`src/rtl/sad_reader_pkg.sv`:
```
// Shared types and constants for the SAD result reader: FSM states, PIO register map, clear word.
`default_nettype none

package sad_reader_pkg;

  typedef enum logic [2:0] {
    IDLE      = 3'd0,
    POLL_REQ  = 3'd1,
    POLL_WAIT = 3'd2,
    GAP       = 3'd3,
    CLEAR     = 3'd4,
    DATA_REQ  = 3'd5,
    DATA_WAIT = 3'd6,
    OUT       = 3'd7
  } state_e;

  localparam logic [1:0] ADDR_DATA     = 2'd0;
  localparam logic [1:0] ADDR_EDGE_CAP = 2'd3;

  // Wide enough for any supported DATA_W; the top slices off what it needs.
  localparam int          CLEAR_WORD_MAX_W = 64;
  localparam logic [63:0] CLEAR_WORD       = '1;

  // Bits needed to hold a down-counter preload of n-1.
  function automatic int cnt_width(input int n);
    return (n < 2) ? 1 : $clog2(n);
  endfunction

endpackage

`default_nettype wire

```
`src/rtl/sad_reader_gap_timer.sv`:
```
// Loadable down-counter that saturates at zero; expired_o is high while the count is zero.
`default_nettype none

module sad_reader_gap_timer #(
  parameter int W = 4
) (
  input  logic         clk,
  input  logic         reset_n,
  input  logic         load_i,
  input  logic [W-1:0] load_val_i,
  input  logic         dec_i,
  output logic         expired_o
);

  logic [W-1:0] count_q;

  always_ff @(posedge clk or negedge reset_n) begin
    if (!reset_n) begin
      count_q <= '0;
    end else if (load_i) begin
      count_q <= load_val_i;
    end else if (dec_i && (count_q != '0)) begin
      count_q <= count_q - 1'b1;
    end
  end

  assign expired_o = (count_q == '0);

endmodule

`default_nettype wire

```
`src/rtl/sad_result_reader.sv`:
```
// Avalon-MM master that polls a PIO edge-capture register, clears it, reads the data port and streams the word out.
// Optional poll-loop timeout is compiled in with SAD_READER_TIMEOUT_EN.
`default_nettype none

module sad_result_reader
  import sad_reader_pkg::*;
#(
  parameter int DATA_W         = 32,
  parameter int POLL_GAP       = 4,
  parameter int TIMEOUT_CYCLES = 1024
) (
  input  logic              clk,
  input  logic              reset_n,
  input  logic              start,
  output logic [1:0]        avm_address,
  output logic              avm_chipselect,
  output logic              avm_write_n,
  output logic [DATA_W-1:0] avm_writedata,
  input  logic [DATA_W-1:0] avm_readdata,
  output logic [DATA_W-1:0] result_data,
  output logic              result_valid,
  input  logic              result_ready,
  output logic              busy,
  output logic              timeout
);

  localparam int               GAP_W    = cnt_width(POLL_GAP);
  localparam logic [GAP_W-1:0] GAP_LOAD = (POLL_GAP > 0) ? GAP_W'(POLL_GAP - 1) : '0;

  if (POLL_GAP < 0 || TIMEOUT_CYCLES < 1 || DATA_W > CLEAR_WORD_MAX_W) begin : g_param_check
    $error("sad_result_reader: illegal parameter combination");
  end

  state_e              state_q, state_d;
  logic                gap_load, gap_dec, gap_expired;
  logic [1:0]          avm_address_q;
  logic                avm_chipselect_q;
  logic                avm_write_n_q;
  logic [DATA_W-1:0]   avm_writedata_q;
  logic [DATA_W-1:0]   result_data_q;
  logic                result_valid_q;
  logic                busy_q;

  sad_reader_gap_timer #(.W(GAP_W)) u_gap_timer (
    .clk        (clk),
    .reset_n    (reset_n),
    .load_i     (gap_load),
    .load_val_i (GAP_LOAD),
    .dec_i      (gap_dec),
    .expired_o  (gap_expired)
  );

`ifdef SAD_READER_TIMEOUT_EN
  localparam int              TO_W    = cnt_width(TIMEOUT_CYCLES);
  localparam logic [TO_W-1:0] TO_LOAD = TO_W'(TIMEOUT_CYCLES - 1);

  logic to_load, to_dec, to_expired;
  logic timeout_q, timeout_d;

  sad_reader_gap_timer #(.W(TO_W)) u_timeout_timer (
    .clk        (clk),
    .reset_n    (reset_n),
    .load_i     (to_load),
    .load_val_i (TO_LOAD),
    .dec_i      (to_dec),
    .expired_o  (to_expired)
  );

  always_ff @(posedge clk or negedge reset_n) begin
    if (!reset_n) timeout_q <= 1'b0;
    else          timeout_q <= timeout_d;
  end

  assign timeout = timeout_q;
`else
  assign timeout = 1'b0;
`endif

  always_comb begin
    state_d  = state_q;
    gap_load = 1'b0;
    gap_dec  = 1'b0;
`ifdef SAD_READER_TIMEOUT_EN
    to_load   = 1'b0;
    to_dec    = 1'b0;
    timeout_d = timeout_q;
`endif
    case (state_q)
      IDLE: begin
        if (start) begin
          state_d = POLL_REQ;
`ifdef SAD_READER_TIMEOUT_EN
          to_load   = 1'b1;
          timeout_d = 1'b0;
`endif
        end
      end
      POLL_REQ:  state_d = POLL_WAIT;
      POLL_WAIT: begin
        if (avm_readdata != '0) begin
          state_d = CLEAR;
        end else if (POLL_GAP == 0) begin
          state_d = POLL_REQ;
        end else begin
          state_d  = GAP;
          gap_load = 1'b1;
        end
      end
      GAP: begin
        if (gap_expired) state_d = POLL_REQ;
        else             gap_dec = 1'b1;
      end
      CLEAR:     state_d = DATA_REQ;
      DATA_REQ:  state_d = DATA_WAIT;
      DATA_WAIT: state_d = OUT;
      OUT:       if (result_ready) state_d = IDLE;
      default:   state_d = IDLE;
    endcase
`ifdef SAD_READER_TIMEOUT_EN
    // A capture seen on the final budgeted cycle still wins over the timeout.
    if (state_q inside {POLL_REQ, POLL_WAIT, GAP}) begin
      to_dec = 1'b1;
      if (to_expired && (state_d != CLEAR)) begin
        state_d   = IDLE;
        timeout_d = 1'b1;
        gap_load  = 1'b0;
        gap_dec   = 1'b0;
      end
    end
`endif
  end

  // Outputs are registered from the next state so they line up with the state they belong to.
  always_ff @(posedge clk or negedge reset_n) begin
    if (!reset_n) begin
      state_q          <= IDLE;
      avm_address_q    <= ADDR_DATA;
      avm_chipselect_q <= 1'b0;
      avm_write_n_q    <= 1'b1;
      avm_writedata_q  <= '0;
      result_data_q    <= '0;
      result_valid_q   <= 1'b0;
      busy_q           <= 1'b0;
    end else begin
      state_q          <= state_d;
      avm_chipselect_q <= (state_d inside {POLL_REQ, CLEAR, DATA_REQ});
      avm_write_n_q    <= (state_d != CLEAR);
      avm_address_q    <= (state_d inside {POLL_REQ, CLEAR}) ? ADDR_EDGE_CAP : ADDR_DATA;
      avm_writedata_q  <= (state_d == CLEAR) ? CLEAR_WORD[DATA_W-1:0] : '0;
      if (state_q == DATA_WAIT) result_data_q <= avm_readdata;
      result_valid_q   <= (state_d == OUT);
      busy_q           <= (state_d != IDLE);
    end
  end

  assign avm_address    = avm_address_q;
  assign avm_chipselect = avm_chipselect_q;
  assign avm_write_n    = avm_write_n_q;
  assign avm_writedata  = avm_writedata_q;
  assign result_data    = result_data_q;
  assign result_valid   = result_valid_q;
  assign busy           = busy_q;

endmodule

`default_nettype wire

```
`config.mk`:
```
export PLATFORM = asap7
export DESIGN_NAME = sad_result_reader
export DESIGN_NICKNAME = d
export VERILOG_FILES = /design/src/rtl/sad_reader_pkg.sv /design/src/rtl/sad_reader_gap_timer.sv /design/src/rtl/sad_result_reader.sv
export SDC_FILE = /design/constraint.sdc
export NUM_CORES = 1
export LEC_CHECK = 0
export BUFFER_PORTS_ARGS = -buffer_cell BUFx2_ASAP7_75t_R
export CAP_MARGIN = 15
export CORE_ASPECT_RATIO = 2
export CORE_UTILIZATION = 44
export CORNER = BC
export CTS_CLUSTER_SIZE = 16
export DETAILED_ROUTE_END_ITERATION = 16
export GPL_TIMING_DRIVEN = 0
export HOLD_SLACK_MARGIN = 10.0
export PLACE_DENSITY_LB_ADDON = 0.1
export SLEW_MARGIN = 20
export SYNTH_ARGS = -nofsm -noshare
export SYNTH_HDL_FRONTEND = slang
export SYNTH_SLANG_ARGS = --single-unit
```
`constraint.sdc`:
```
# times in ps, capacitances in fF
create_clock -name clk -period 170 [get_ports clk]
set_input_delay 17 -clock clk [delete_from_list [all_inputs] [get_ports clk]]
set_output_delay 17 -clock clk [all_outputs]
set_load 1 [all_outputs]
```
=== Word-level counts from Yosys, hierarchy flattened ===
Index checks and enable logic that the tools add are counted.
W data, S select, Z words.

* Add/sub/neg operators: 1
* Multipliers: 0
* Divide/modulo/power cells: 0
* Order comparisons: 0
* Equality and inequality tests: 12
* Shift-type cells: 0
* Multiplexer cells: 13
* Bitwise operators: 0
* Reduce and logical (&&, ||, !) cells: 9

{| class="wikitable"
|+ Operator list
! kind !! number
|-
| $mux W32 || 1
|-
| $reduce_bool A32 Y1 || 1
|-
| $pmux W3 S8 || 1
|-
| $eq A3 B3 Y1 const B || 7
|-
| $mux W3 || 4
|-
| $eq A3 B1 Y1 const B || 2
|-
| $eq A3 B2 Y1 const B || 2
|-
| $mux W2 || 3
|-
| $reduce_bool A2 Y1 || 3
|-
| $reduce_bool A3 Y1 || 2
|-
| $mux W1 || 4
|-
| $logic_not A3 Y1 || 1
|-
| $ne A3 B3 Y1 const B || 1
|-
| $logic_not A2 Y1 || 1
|-
| $sub A2 B1 Y2 const B || 1
|-
| $logic_and A1 B1 Y1 || 1
|}

* Bits in registers: 75
* Bits in latches: 0
* Bits in writable memories: 0
* Memory bits (read-only): 0
* Bits of input ports: 36
* Output and inout bits: 71
* Memories: 0

=== Logic depth before layout (Yosys ltp) ===
Gate-level depths: netlist of run 1.

* Word-level depth: 6
* Mapped depth: 6

=== By module ===
A second synthesis of run 1 with hierarchy kept.

* Cell total of the unflattened synthesis: 241
* Area, all modules: 31.624 um^2

{| class="wikitable"
|+ Modules (own cells, without submodules)
! module !! instances !! cells each !! area each (um^2) !! sequential area each (um^2)
|-
| sad_result_reader || 1 || 230 || 30.020 || 15.542
|-
| sad_reader_gap_timer || 1 || 11 || 1.604 || 0.758
|}

=== Worst setup path after synthesis of run 1 ===
OpenSTA, ideal clock, no wires.

* Path kind: register -> register
* From: register state_q[1]
* To: register avm_address_q[0], in the netlist avm_address[0]
* Setup time: 14.9 ps
* Data arrival time: 150.7 ps
* Data required time: 155.1 ps
* Path slack: 4.4 ps
* Stages on the path, launching flop included: 6
* Buffers on the path: 1
* Period minus slack after synthesis: 165.6 ps
* Cells stage by stage: DFFASRHQNx1 -> BUFx2 -> NOR2x1 -> AND3x1 -> OR3x1 -> AND4x2

* Cells in the longest elaborated chain, start to end: 5
* Elaborated cells between the ends (all ways): 16

{| class="wikitable"
|+ RTL lines
! element !! RTL line !! text
|-
| from (decl) || sad_result_reader.sv:34 || <nowiki>state_e state_q, state_d;</nowiki>
|-
| from (signal assigned) || sad_result_reader.sv:145 || <nowiki>state_q <= state_d;</nowiki>
|-
| $eq A3 B3 Y1, or another cell as far along || sad_result_reader.sv:88 || <nowiki>case (state_q)</nowiki>
|-
| $pmux W3 S8 (*) || sad_result_reader.sv:88 ||
|-
| $eq A3 B1 Y1 or $eq A3 B3 Y1 (tied branches) || sad_result_reader.sv:148 || <nowiki>avm_address_q <= (state_d inside {POLL_REQ, CLEAR}) ? ADDR_EDGE_CAP : ADDR_DATA;</nowiki>
|-
| $reduce_bool A2 Y1 (*) || sad_result_reader.sv:148 ||
|-
| $mux W2 (*) || sad_result_reader.sv:148 ||
|-
| to (signal assigned) || sad_result_reader.sv:148 ||
|-
| to (decl) || sad_result_reader.sv:36 || <nowiki>logic [1:0] avm_address_q;</nowiki>
|}

Mark *: on every way between the ends. The rest lies on a longest branch, timed or not.
A chain may end at the register's enable or synchronous reset.

==> results_dict.tcl, run 1 <==
set metrics [dict create \
    yosysTopAreaCellShare_pct 51.6 \
    final.setup.tns_ps 0 \
    synth_fa_ha_area_share_pct 0 \
    total_power_mw 2.25 \
    gp_congestion 0.564 \
    synth_xor_xnor_area_share_pct 0 \
    clock.fmax_mhz 5970 \
    status "completed" \
    power_density_nw_per_um2 44800 \
    clk_path_buf_depth 2 \
    track_usage_pct 8.54 \
    cts_tree "done" \
    fin_ws_ps 2.48 \
    grt_overflow 0 \
    finalHoldViolCount 0 \
    num_rows 44 \
    numCtsBuffers 5 \
    stdcell_area_um2 50.1 \
    hp-class "in -> reg" \
    ys_types 24 \
    io_pins 107 \
    worstMarginPinSlew_ps 144 \
    htreeDepth 2 \
    netlist_top_cells_area "DFFASRHQNx1 52%, BUFx2 10%, AO21x1 9.4%, AND3x1 9.1%, INVx1 6.1%" \
    start_util_pct 44.8 \
    ys.flop_type "DFFASRHQNx1" \
    first_pass_iters 2 \
    core_area_um2 70.6 \
    slew_headroom_pct 54.9 \
    critPathLaunchType "register" \
    die_area_um2 112 \
    viasPerCell 5.27 \
    cp_max_fo 32 \
    num_vias 2923 \
    rsz0062_at_grt "yes" \
    async_reset_ff_share_pct 100 \
    antenna_cells 0 \
    crit_type "reg -> out" \
    final_util_pct 71.0 \
    required_ps 153 \
    grt_pass1_wl_um 1230 \
    setup_viol 0 \
    cts_root_buf "BUFx4" \
    ys.warnings.count 1 \
    grt_pass1_vias 2762 \
    antenna_left 0 \
    worstSetupEndpointType "output port" \
    skew_ps 1.94 \
    post_drt_wl_per_cell_um 1.39 \
    crit_top_cell "BUFx2" \
    yosysSeqAreaShare_pct 51.6 \
    syn_area_per_cell_um2 0.132 \
    fin_crit_ps 168 \
    port_buffers 105 \
    grt_max_degree 44 \
    dp_slack_ps -4.05 \
    synth_commonest_cells "45 x BUFx2, 44 x INVx1, 43 x DFFASRHQNx1" \
    maxSlewViolCount 0 \
    yosysTopAreaCell "DFFASRHQNx1" \
    die_h_um 14.0 \
    synthToLayoutAreaGrowth_pct 58.6 \
    path_clk_slew_ps 20 \
    maxCapViolCount 0 \
    syn_inst 240 \
    dpl_cell_area_um2 43.7 \
    ys_ff_latch 43 \
    synth-simple-area-share_pct 19.1 \
    slowest_delay_ps 49 \
    synthesis.area_um2 31.6 \
    critPathSlowestCell "DFFASRHQNx1" \
    timing.critical_path.cells "INVx4 > BUFx2 > BUFx2" \
    cp.arrival_ps 151 \
    final_layout_size_suffix_gt1_share_pct 52.9 \
    power_leakage_nw 24.4 \
    synth_comb_area_leader "simple AND/OR/NAND/NOR gates" \
    route.detailed.drc 0 \
    ir_drop_uv 8370 \
    clk_latency_ps 42 \
    synth.most_common_cell "BUFx2" \
    synth_compound_area_share_pct 12.1 \
    dp_hpwl_um 568 \
    die_x_um 7.99 \
    wl_um 774 \
    fin_crit_sh_pct 98.5 \
    fin_nets 502 \
    dr.first_iter.drc_count 33 \
    cts_num_sinks 43 \
]
-- where the power goes --
part	switching (mW)	internal (mW)	total, mW
Clock	0.125	0.140	0.265
Combinational	0.605	0.683	1.29
Sequential	0.0584	0.636	0.695
-- cell usage in the layout, fill, tap and decap left out, drive strengths merged --
master	count
DFFASRHQN	43
AND2	1
OR3	3
NOR2	4
OR4	5
INV	45
AO21	34
TIELO	1
TIEHI	43
AO22	1
NAND2	5
NAND3	1
AND3	34
OR2	1
BUF	230
OA21	6
OA211	1
OR5	6
AND4	3
-- final cells by class --
type / count / area [µm²]
buffer: 46 / 3.53
fill: 371 / 20.4
tie: 44 / 1.92
tap: 88 / 2.57
clock buffer: 7 / 0.919
sequential: 43 / 16.3
inverter: 44 / 1.97
multi-input combinational: 105 / 9.93
timing repair buffer: 177 / 12.9
clock inverter: 1 / 0.0729
-- routing by layer --
metal / GRT usage, % / vias to the layer above / wire [µm]
M7: 0 / - / 0
M3: 18.2 / 205 / 401
M4: 3.13 / 72 / 75
M6: 0 / 0 / 0
M1: - / 1151 / -
M2: 16.5 / 1495 / 252
M5: 3.87 / 0 / 45
-- cells by family (layout without fill, tap and decap cells) --
| group | Yosys count | after routing |
|---|---|---|
| compound gates | 42 | 42 |
| buf+inv | 90 | 275 |
| flops | 43 | 43 |
| other cells | 2 | 44 |
| simple gates | 63 | 63 |
-- worst max-delay path, delay by kind of cell, from the launching register on --
kind                   cells  cell delay (ps)
buffers and inverters      3               55
DFF                        1               49
-- through the flow --
stage | cells | hold slack, ps
floorplan | 282 | -8.79
global placement | 475 | 34.4
detailed placement | 475 | 34.6
finish | 555 | 11.5
CTS | 552 | 11.3
global route | 555 | 11.4
-- repair_timing --
| action | CTS | global route |
|---|---|---|
| gates resized for setup | 4 | 4 |
| pin swaps | 0 | 1 |
| hold buffers | 69 | 2 |
| endpoints found under the hold margin | 78 | 3 |
| setup buffers | 0 | 1 |
| setup endpoints to repair | 64 | 59 |
-- path summary, 6_finish.rpt --
path,from,endpoint,slack [ps],cells past startpoint
hold reg to reg,result_data[26],result_data[26],48,2
min in group asynchronous,reset_n,result_data[29],21,3
hold / removal,avm_readdata[18],result_data[18],11,4
setup reg to reg,state_q[2],state_q[1],5,6
max in group asynchronous,reset_n,avm_write_n,98,3
setup / recovery,avm_writedata[30],avm_writedata[14],2,3
-- state kept, by name, summed over array words and instances (netlist names) --
name                 cells
result_data             32
state_q                  3
u_gap_timer.count_q      2
avm_address              1
avm_chipselect           1
avm_write_n              1
avm_writedata            1
busy                     1
result_valid             1
Note: power is estimated with default switching activity, not from simulation.
==> run 2, diff against run 1 <==
--- a/config.mk
+++ b/config.mk
@@ -7,7 +7,7 @@
 export LEC_CHECK = 0
 export BUFFER_PORTS_ARGS = -buffer_cell BUFx2_ASAP7_75t_R
 export CAP_MARGIN = 15
-export CORE_ASPECT_RATIO = 2
+export CORE_ASPECT_RATIO = 0.75
 export CORE_UTILIZATION = 44
 export CORNER = BC
 export CTS_CLUSTER_SIZE = 16
==> run 2 against run 1 <==
Compared with the run above:
- power decreased by 0.93%
- register-to-register slack about the same
- maximum frequency up 0.36%
- clock power fell by 16%
- sequential power about the same
- utilization grew 0.87 points
- sequential share of layout area up 0.71 points
- flip-flop and latch count did not move
- cell count shrank 6.1%
- worst setup slack better by 0.60 ps
- critical path type unchanged
==> results_dict.tcl, run 2 (same netlist as run 1, synthesis figures left out) <==
set metrics [dict create \
    maxSlewViolCount 0 \
    fin_crit_sh_pct 98.2 \
    switching_share_pct 36.1 \
    slew_headroom_pct 54.2 \
    critPathSlowestCell "DFFASRHQNx1" \
    synthToLayoutAreaGrowth_pct 55.2 \
    route.detailed.drc 0 \
    place_inst 439 \
    min_path_cells 4 \
    whs_ps 13.8 \
    whs_endpoint "result_data[17]" \
    timing.critical_path.cells "INVx4 > BUFx2 > BUFx2" \
    clock.fmax_mhz 5990 \
    num_vias 2931 \
    cts_num_sinks 43 \
    grt_pass1_vias 2865 \
    numCtsBuffers 5 \
    dpl_cell_area_um2 42.6 \
    grt_max_degree 44 \
    track_usage_pct 8.98 \
    crit_top_cell "BUFx2" \
    maxCapViolCount 0 \
    num_rows 26 \
    die_h_um 9.34 \
    skew_ps 3.87 \
    gp_congestion 0.548 \
    clk_latency_ps 41 \
    status "completed" \
    critical_path_depth 3 \
    seq_power_share_pct 31.3 \
    path_delay_family "buffers and inverters" \
    final_layout_size_suffix_gt1_share_pct 53.5 \
    power_frac_comb_pct 58.8 \
    final_cells 521 \
    antenna_cells 0 \
    total_power_mw 2.23 \
    r2r-start "state_q[2]" \
    cp_max_fo 32 \
    final_cell_mix "223 x BUFx2, 43 x DFFASRHQNx1, 43 x TIEHIx1" \
    path_buf_inv 3 \
    rsz0062_at_grt "yes" \
    hp-class "in -> reg" \
    critPathLaunchType "register" \
    final_util_pct 71.9 \
    fin_nets 504 \
    ir_drop_uv 13000 \
    cp.arrival_ps 150 \
    required_ps 153 \
    post_drt_wl_per_cell_um 1.55 \
    stdcell_area_um2 49.1 \
    power_leakage_nw 24.3 \
    reg2reg_to "state_q[1]" \
    worstSetupEndpointType "output port" \
    htreeDepth 2 \
    finalHoldViolCount 0 \
    internal-power_mw 1.42 \
    io_pins 107 \
    path_clk_slew_ps 30 \
    core_area_um2 68.2 \
    crit_type "reg -> out" \
    largest_reg_flops 32 \
    reg2reg_slack_ps 4 \
    final_common_cell "BUFx2" \
    wl_um 806 \
    port_buffers 105 \
    dp_hpwl_um 562 \
    final.setup.tns_ps 0 \
    die_area_um2 110 \
    worstMarginPinSlew_ps 147 \
    start_util_pct 46.3 \
    antenna_left 0 \
    grt_overflow 0 \
    first_pass_iters 3 \
    fin_ws_ps 3.07 \
    setup_viol 0 \
    cts_tree "done" \
    dr.first_iter.drc_count 108 \
    slowest_delay_ps 52 \
    cts_root_buf "BUFx2" \
    power_density_nw_per_um2 45400 \
    die_x_um 11.8 \
    worstRegToRegCells 6 \
    viasPerCell 5.63 \
    fin_crit_ps 167 \
    power_frac_clock_pct 10.0 \
    p_switching_mw 0.804 \
    dp_slack_ps -6.27 \
    nFillCells 382 \
    grt_pass1_wl_um 1280 \
    clk_path_buf_depth 2 \
    min_from "avm_readdata[17]" \
]
## run 2: changes by cell type in the layout (fill, tap and decap cells not counted), sizes merged
cell,previous run,this run
INV,45,46
BUF,230,231
## run 2: worst max-delay path by stage
stage / slack (ps) / from / to
2_1_floorplan: 4 / state_q[1] / avm_address[0]
3_3_place_gp: -6 / state_q[1] / avm_address[0]
6_report: 3 / avm_writedata[30] / avm_writedata[31]
3_5_place_dp: -6 / state_q[1] / avm_address[0]
4_1_cts: 1 / avm_writedata[30] / avm_writedata[31]
5_1_grt: -3 / avm_writedata[30] / avm_writedata[31]
## run 2: worst min-delay path: stages
cell	delay, ps
BUFx2	10
BUFx2	13
BUFx2	12
OA21x2	16
## run 2: timing repair
action	4_1_cts	5_1_grt
hold buffers	68	2
resized for setup	6	3
gates cloned	0	0
endpoints found under the hold margin	78	3
setup buffers	1	3
pin swaps	1	1
endpoints found under the setup margin	68	36
## run 2: area by class of cell
class	count	area (µm²)	area share [%]
sequential	43	16.3	33.2
buffer	46	3.51	7.16
timing repair buffer	179	13.1	26.7
tie	44	1.92	3.92
clock buffer	6	0.598	1.22
clock inverter	2	0.175	0.357
inverter	44	2.00	4.07
tap	52	1.52	3.09
multi-input combinational	105	9.93	20.2
## run 2: power by group through the flow
stage          registers (mW)  logic [mW]  clock network, mW
6_report                0.696        1.31              0.222
5_1_grt                 0.704        1.37              0.235
4_1_cts                 0.695        1.29              0.224
3_5_place_dp            0.705        1.24                  0
3_3_place_gp            0.702        1.23                  0
2_1_floorplan           0.698       0.828                  0
## run 2: routing by layer
layer	global-route usage (%)	share of wire (%)	wire (µm)
M7	0	0	0
M6	0	0	0
M5	4.34	7.7	62
M4	3.72	12	97
M3	17.4	47	381
M2	18.8	33	264
==> run 3, diff against run 2 <==
--- a/config.mk
+++ b/config.mk
@@ -6,8 +6,7 @@
 export NUM_CORES = 1
 export LEC_CHECK = 0
 export BUFFER_PORTS_ARGS = -buffer_cell BUFx2_ASAP7_75t_R
-export CAP_MARGIN = 15
-export CORE_ASPECT_RATIO = 0.75
+export CAP_MARGIN = 20
 export CORE_UTILIZATION = 44
 export CORNER = BC
 export CTS_CLUSTER_SIZE = 16
==> run 3 against run 2 <==
Compared with the run above:
- power decreased by 1.3%
- largest power group unchanged
- global-route usage decreased by 0.29 points
- critical endpoint is now state_q[1]
- critical path depth increased by 3
- combinational power about the same
- register-to-register slack about the same
==> results_dict.tcl, run 3 (same netlist as run 1, synthesis figures left out) <==
set metrics [dict create \
    htreeDepth 2 \
    core_area_um2 70.5 \
    nFillCells 419 \
    grt_max_degree 44 \
    critPathLaunchType "register" \
    r2r-start "state_q[2]" \
    clk_path_buf_depth 2 \
    worstRegToRegCells 6 \
    crit_type "reg -> reg" \
    largest_reg_flops 32 \
    grt_overflow 0 \
    num_rows 31 \
    final_util_pct 69.6 \
    cp-startpoint "state_q[2]" \
    dp_slack_ps -7.85 \
    seq_power_share_pct 31.7 \
    setup_viol 0 \
    wl_um 774 \
    io_pins 107 \
    numCtsBuffers 5 \
    cp_max_fo 9 \
    fin_nets 500 \
    ir_drop_uv 9130 \
    status "completed" \
    power_frac_clock_pct 10.0 \
    switching_share_pct 35.5 \
    dpl_cell_area_um2 42.9 \
    antenna_left 0 \
    cts_num_sinks 43 \
    clock.fmax_mhz 6040 \
    port_buffers 105 \
    fin_crit_ps 166 \
    grt_pass1_wl_um 1260 \
    fin_ws_ps 4.30 \
    path_clk_slew_ps 29 \
    finalHoldViolCount 0 \
    grt_pass1_vias 2889 \
    worstSetupEndpointType "register" \
    cp.arrival_ps 193 \
    die_h_um 10.5 \
    cts_tree "done" \
    whs_ps 4.44 \
    internal-power_mw 1.42 \
    p_switching_mw 0.780 \
    viasPerCell 5.53 \
    stdcell_area_um2 49.0 \
    start_util_pct 44.8 \
    power_leakage_nw 24.1 \
    dr.first_iter.drc_count 67 \
    final_common_cell "BUFx2" \
    clk_latency_ps 39 \
    maxSlewViolCount 0 \
    skew_ps 3.65 \
    maxCapViolCount 0 \
    final_layout_size_suffix_gt1_share_pct 52.9 \
    required_ps 197 \
    worstMarginPinSlew_ps 154 \
    synthToLayoutAreaGrowth_pct 55.2 \
    cts_root_buf "BUFx2" \
    hp-class "in -> async" \
    cp-endpoint "state_q[1]" \
    final.setup.tns_ps 0 \
    die_area_um2 110 \
    first_pass_iters 3 \
    route.detailed.drc 0 \
    reg2reg_to "state_q[1]" \
    antenna_cells 0 \
    track_usage_pct 8.69 \
    dp_hpwl_um 567 \
    power_frac_comb_pct 58.3 \
    die_x_um 10.5 \
    slew_headroom_pct 51.9 \
    post_drt_wl_per_cell_um 1.47 \
    gp_congestion 0.533 \
    final_cell_mix "221 x BUFx2, 43 x DFFASRHQNx1, 43 x TIEHIx1" \
    rsz0062_at_grt "yes" \
    num_vias 2912 \
    power_density_nw_per_um2 44800 \
    reg2reg_slack_ps 4 \
    fin_crit_sh_pct 97.5 \
]
run 3: changes by cell type in the layout (fill, tap and decap cells not counted), sizes merged:
cell,delta
INV,-2
BUF,-2
run 3: area by class of cell:
type	instances	area, µm²	area share, %
Buffer	46	3.54	7.22
Clock buffer	8	0.787	1.61
Inverter	44	1.98	4.04
Multi-Input combinational cell	105	9.93	20.2
Sequential cell	43	16.3	33.2
Tap cell	62	1.81	3.69
Tie cell	44	1.92	3.92
Timing Repair Buffer	175	12.8	26.0
run 3: worst max-delay path, stage by stage (launching register included):
cell and delay, ps:
DFFASRHQNx1 47, BUFx6f 18, INVx1 10, OR3x1 20, OR5x1 28, BUFx6f 17, NAND2x1 10
run 3: worst min path at each step:
stage | from | endpoint | slack, ps | cells past startpoint
floorplan | reset_n | avm_write_n | -9 | 0
global placement | avm_readdata[30] | result_data[30] | 35 | 2
detailed placement | avm_readdata[30] | result_data[30] | 35 | 2
CTS | start | state_q[0] | 11 | 5
global route | reset_n | result_data[21] | 11 | 2
finish | reset_n | result_data[21] | 4 | 2
run 3: per-stage QoR:
stage | std cells | total power [mW]
2_1_floorplan | 282 | 1.53
3_3_place_gp | 449 | 1.93
3_5_place_dp | 449 | 1.94
4_1_cts | 526 | 2.20
5_1_grt | 527 | 2.28
6_report | 527 | 2.20
run 3: what timing repair did:
action,4_1_cts,5_1_grt
setup endpoints to repair,64,48
hold buffers,68,1
endpoints found under the hold margin,78,1
cloned,0,0
setup buffers,1,0
resized for setup,6,4
run 3: routing by layer:
metal	GRT usage, %	share of wire (%)	vias up	wire length (µm)
M6	0	0	0	0
M1	-	-	1147	-
M7	0	0	-	0
M3	18.1	48	207	372
M2	18.3	36	1494	276
M4	2.98	10	64	79
M5	3.02	5.9	0	46
run 3: power by group through the flow:
stage | Combinational [mW] | Sequential (mW) | Clock [mW]
6_report | 1.28 | 0.697 | 0.220
5_1_grt | 1.34 | 0.706 | 0.232
4_1_cts | 1.28 | 0.694 | 0.221
3_5_place_dp | 1.24 | 0.705 | 0
3_3_place_gp | 1.23 | 0.702 | 0
2_1_floorplan | 0.828 | 0.698 | 0
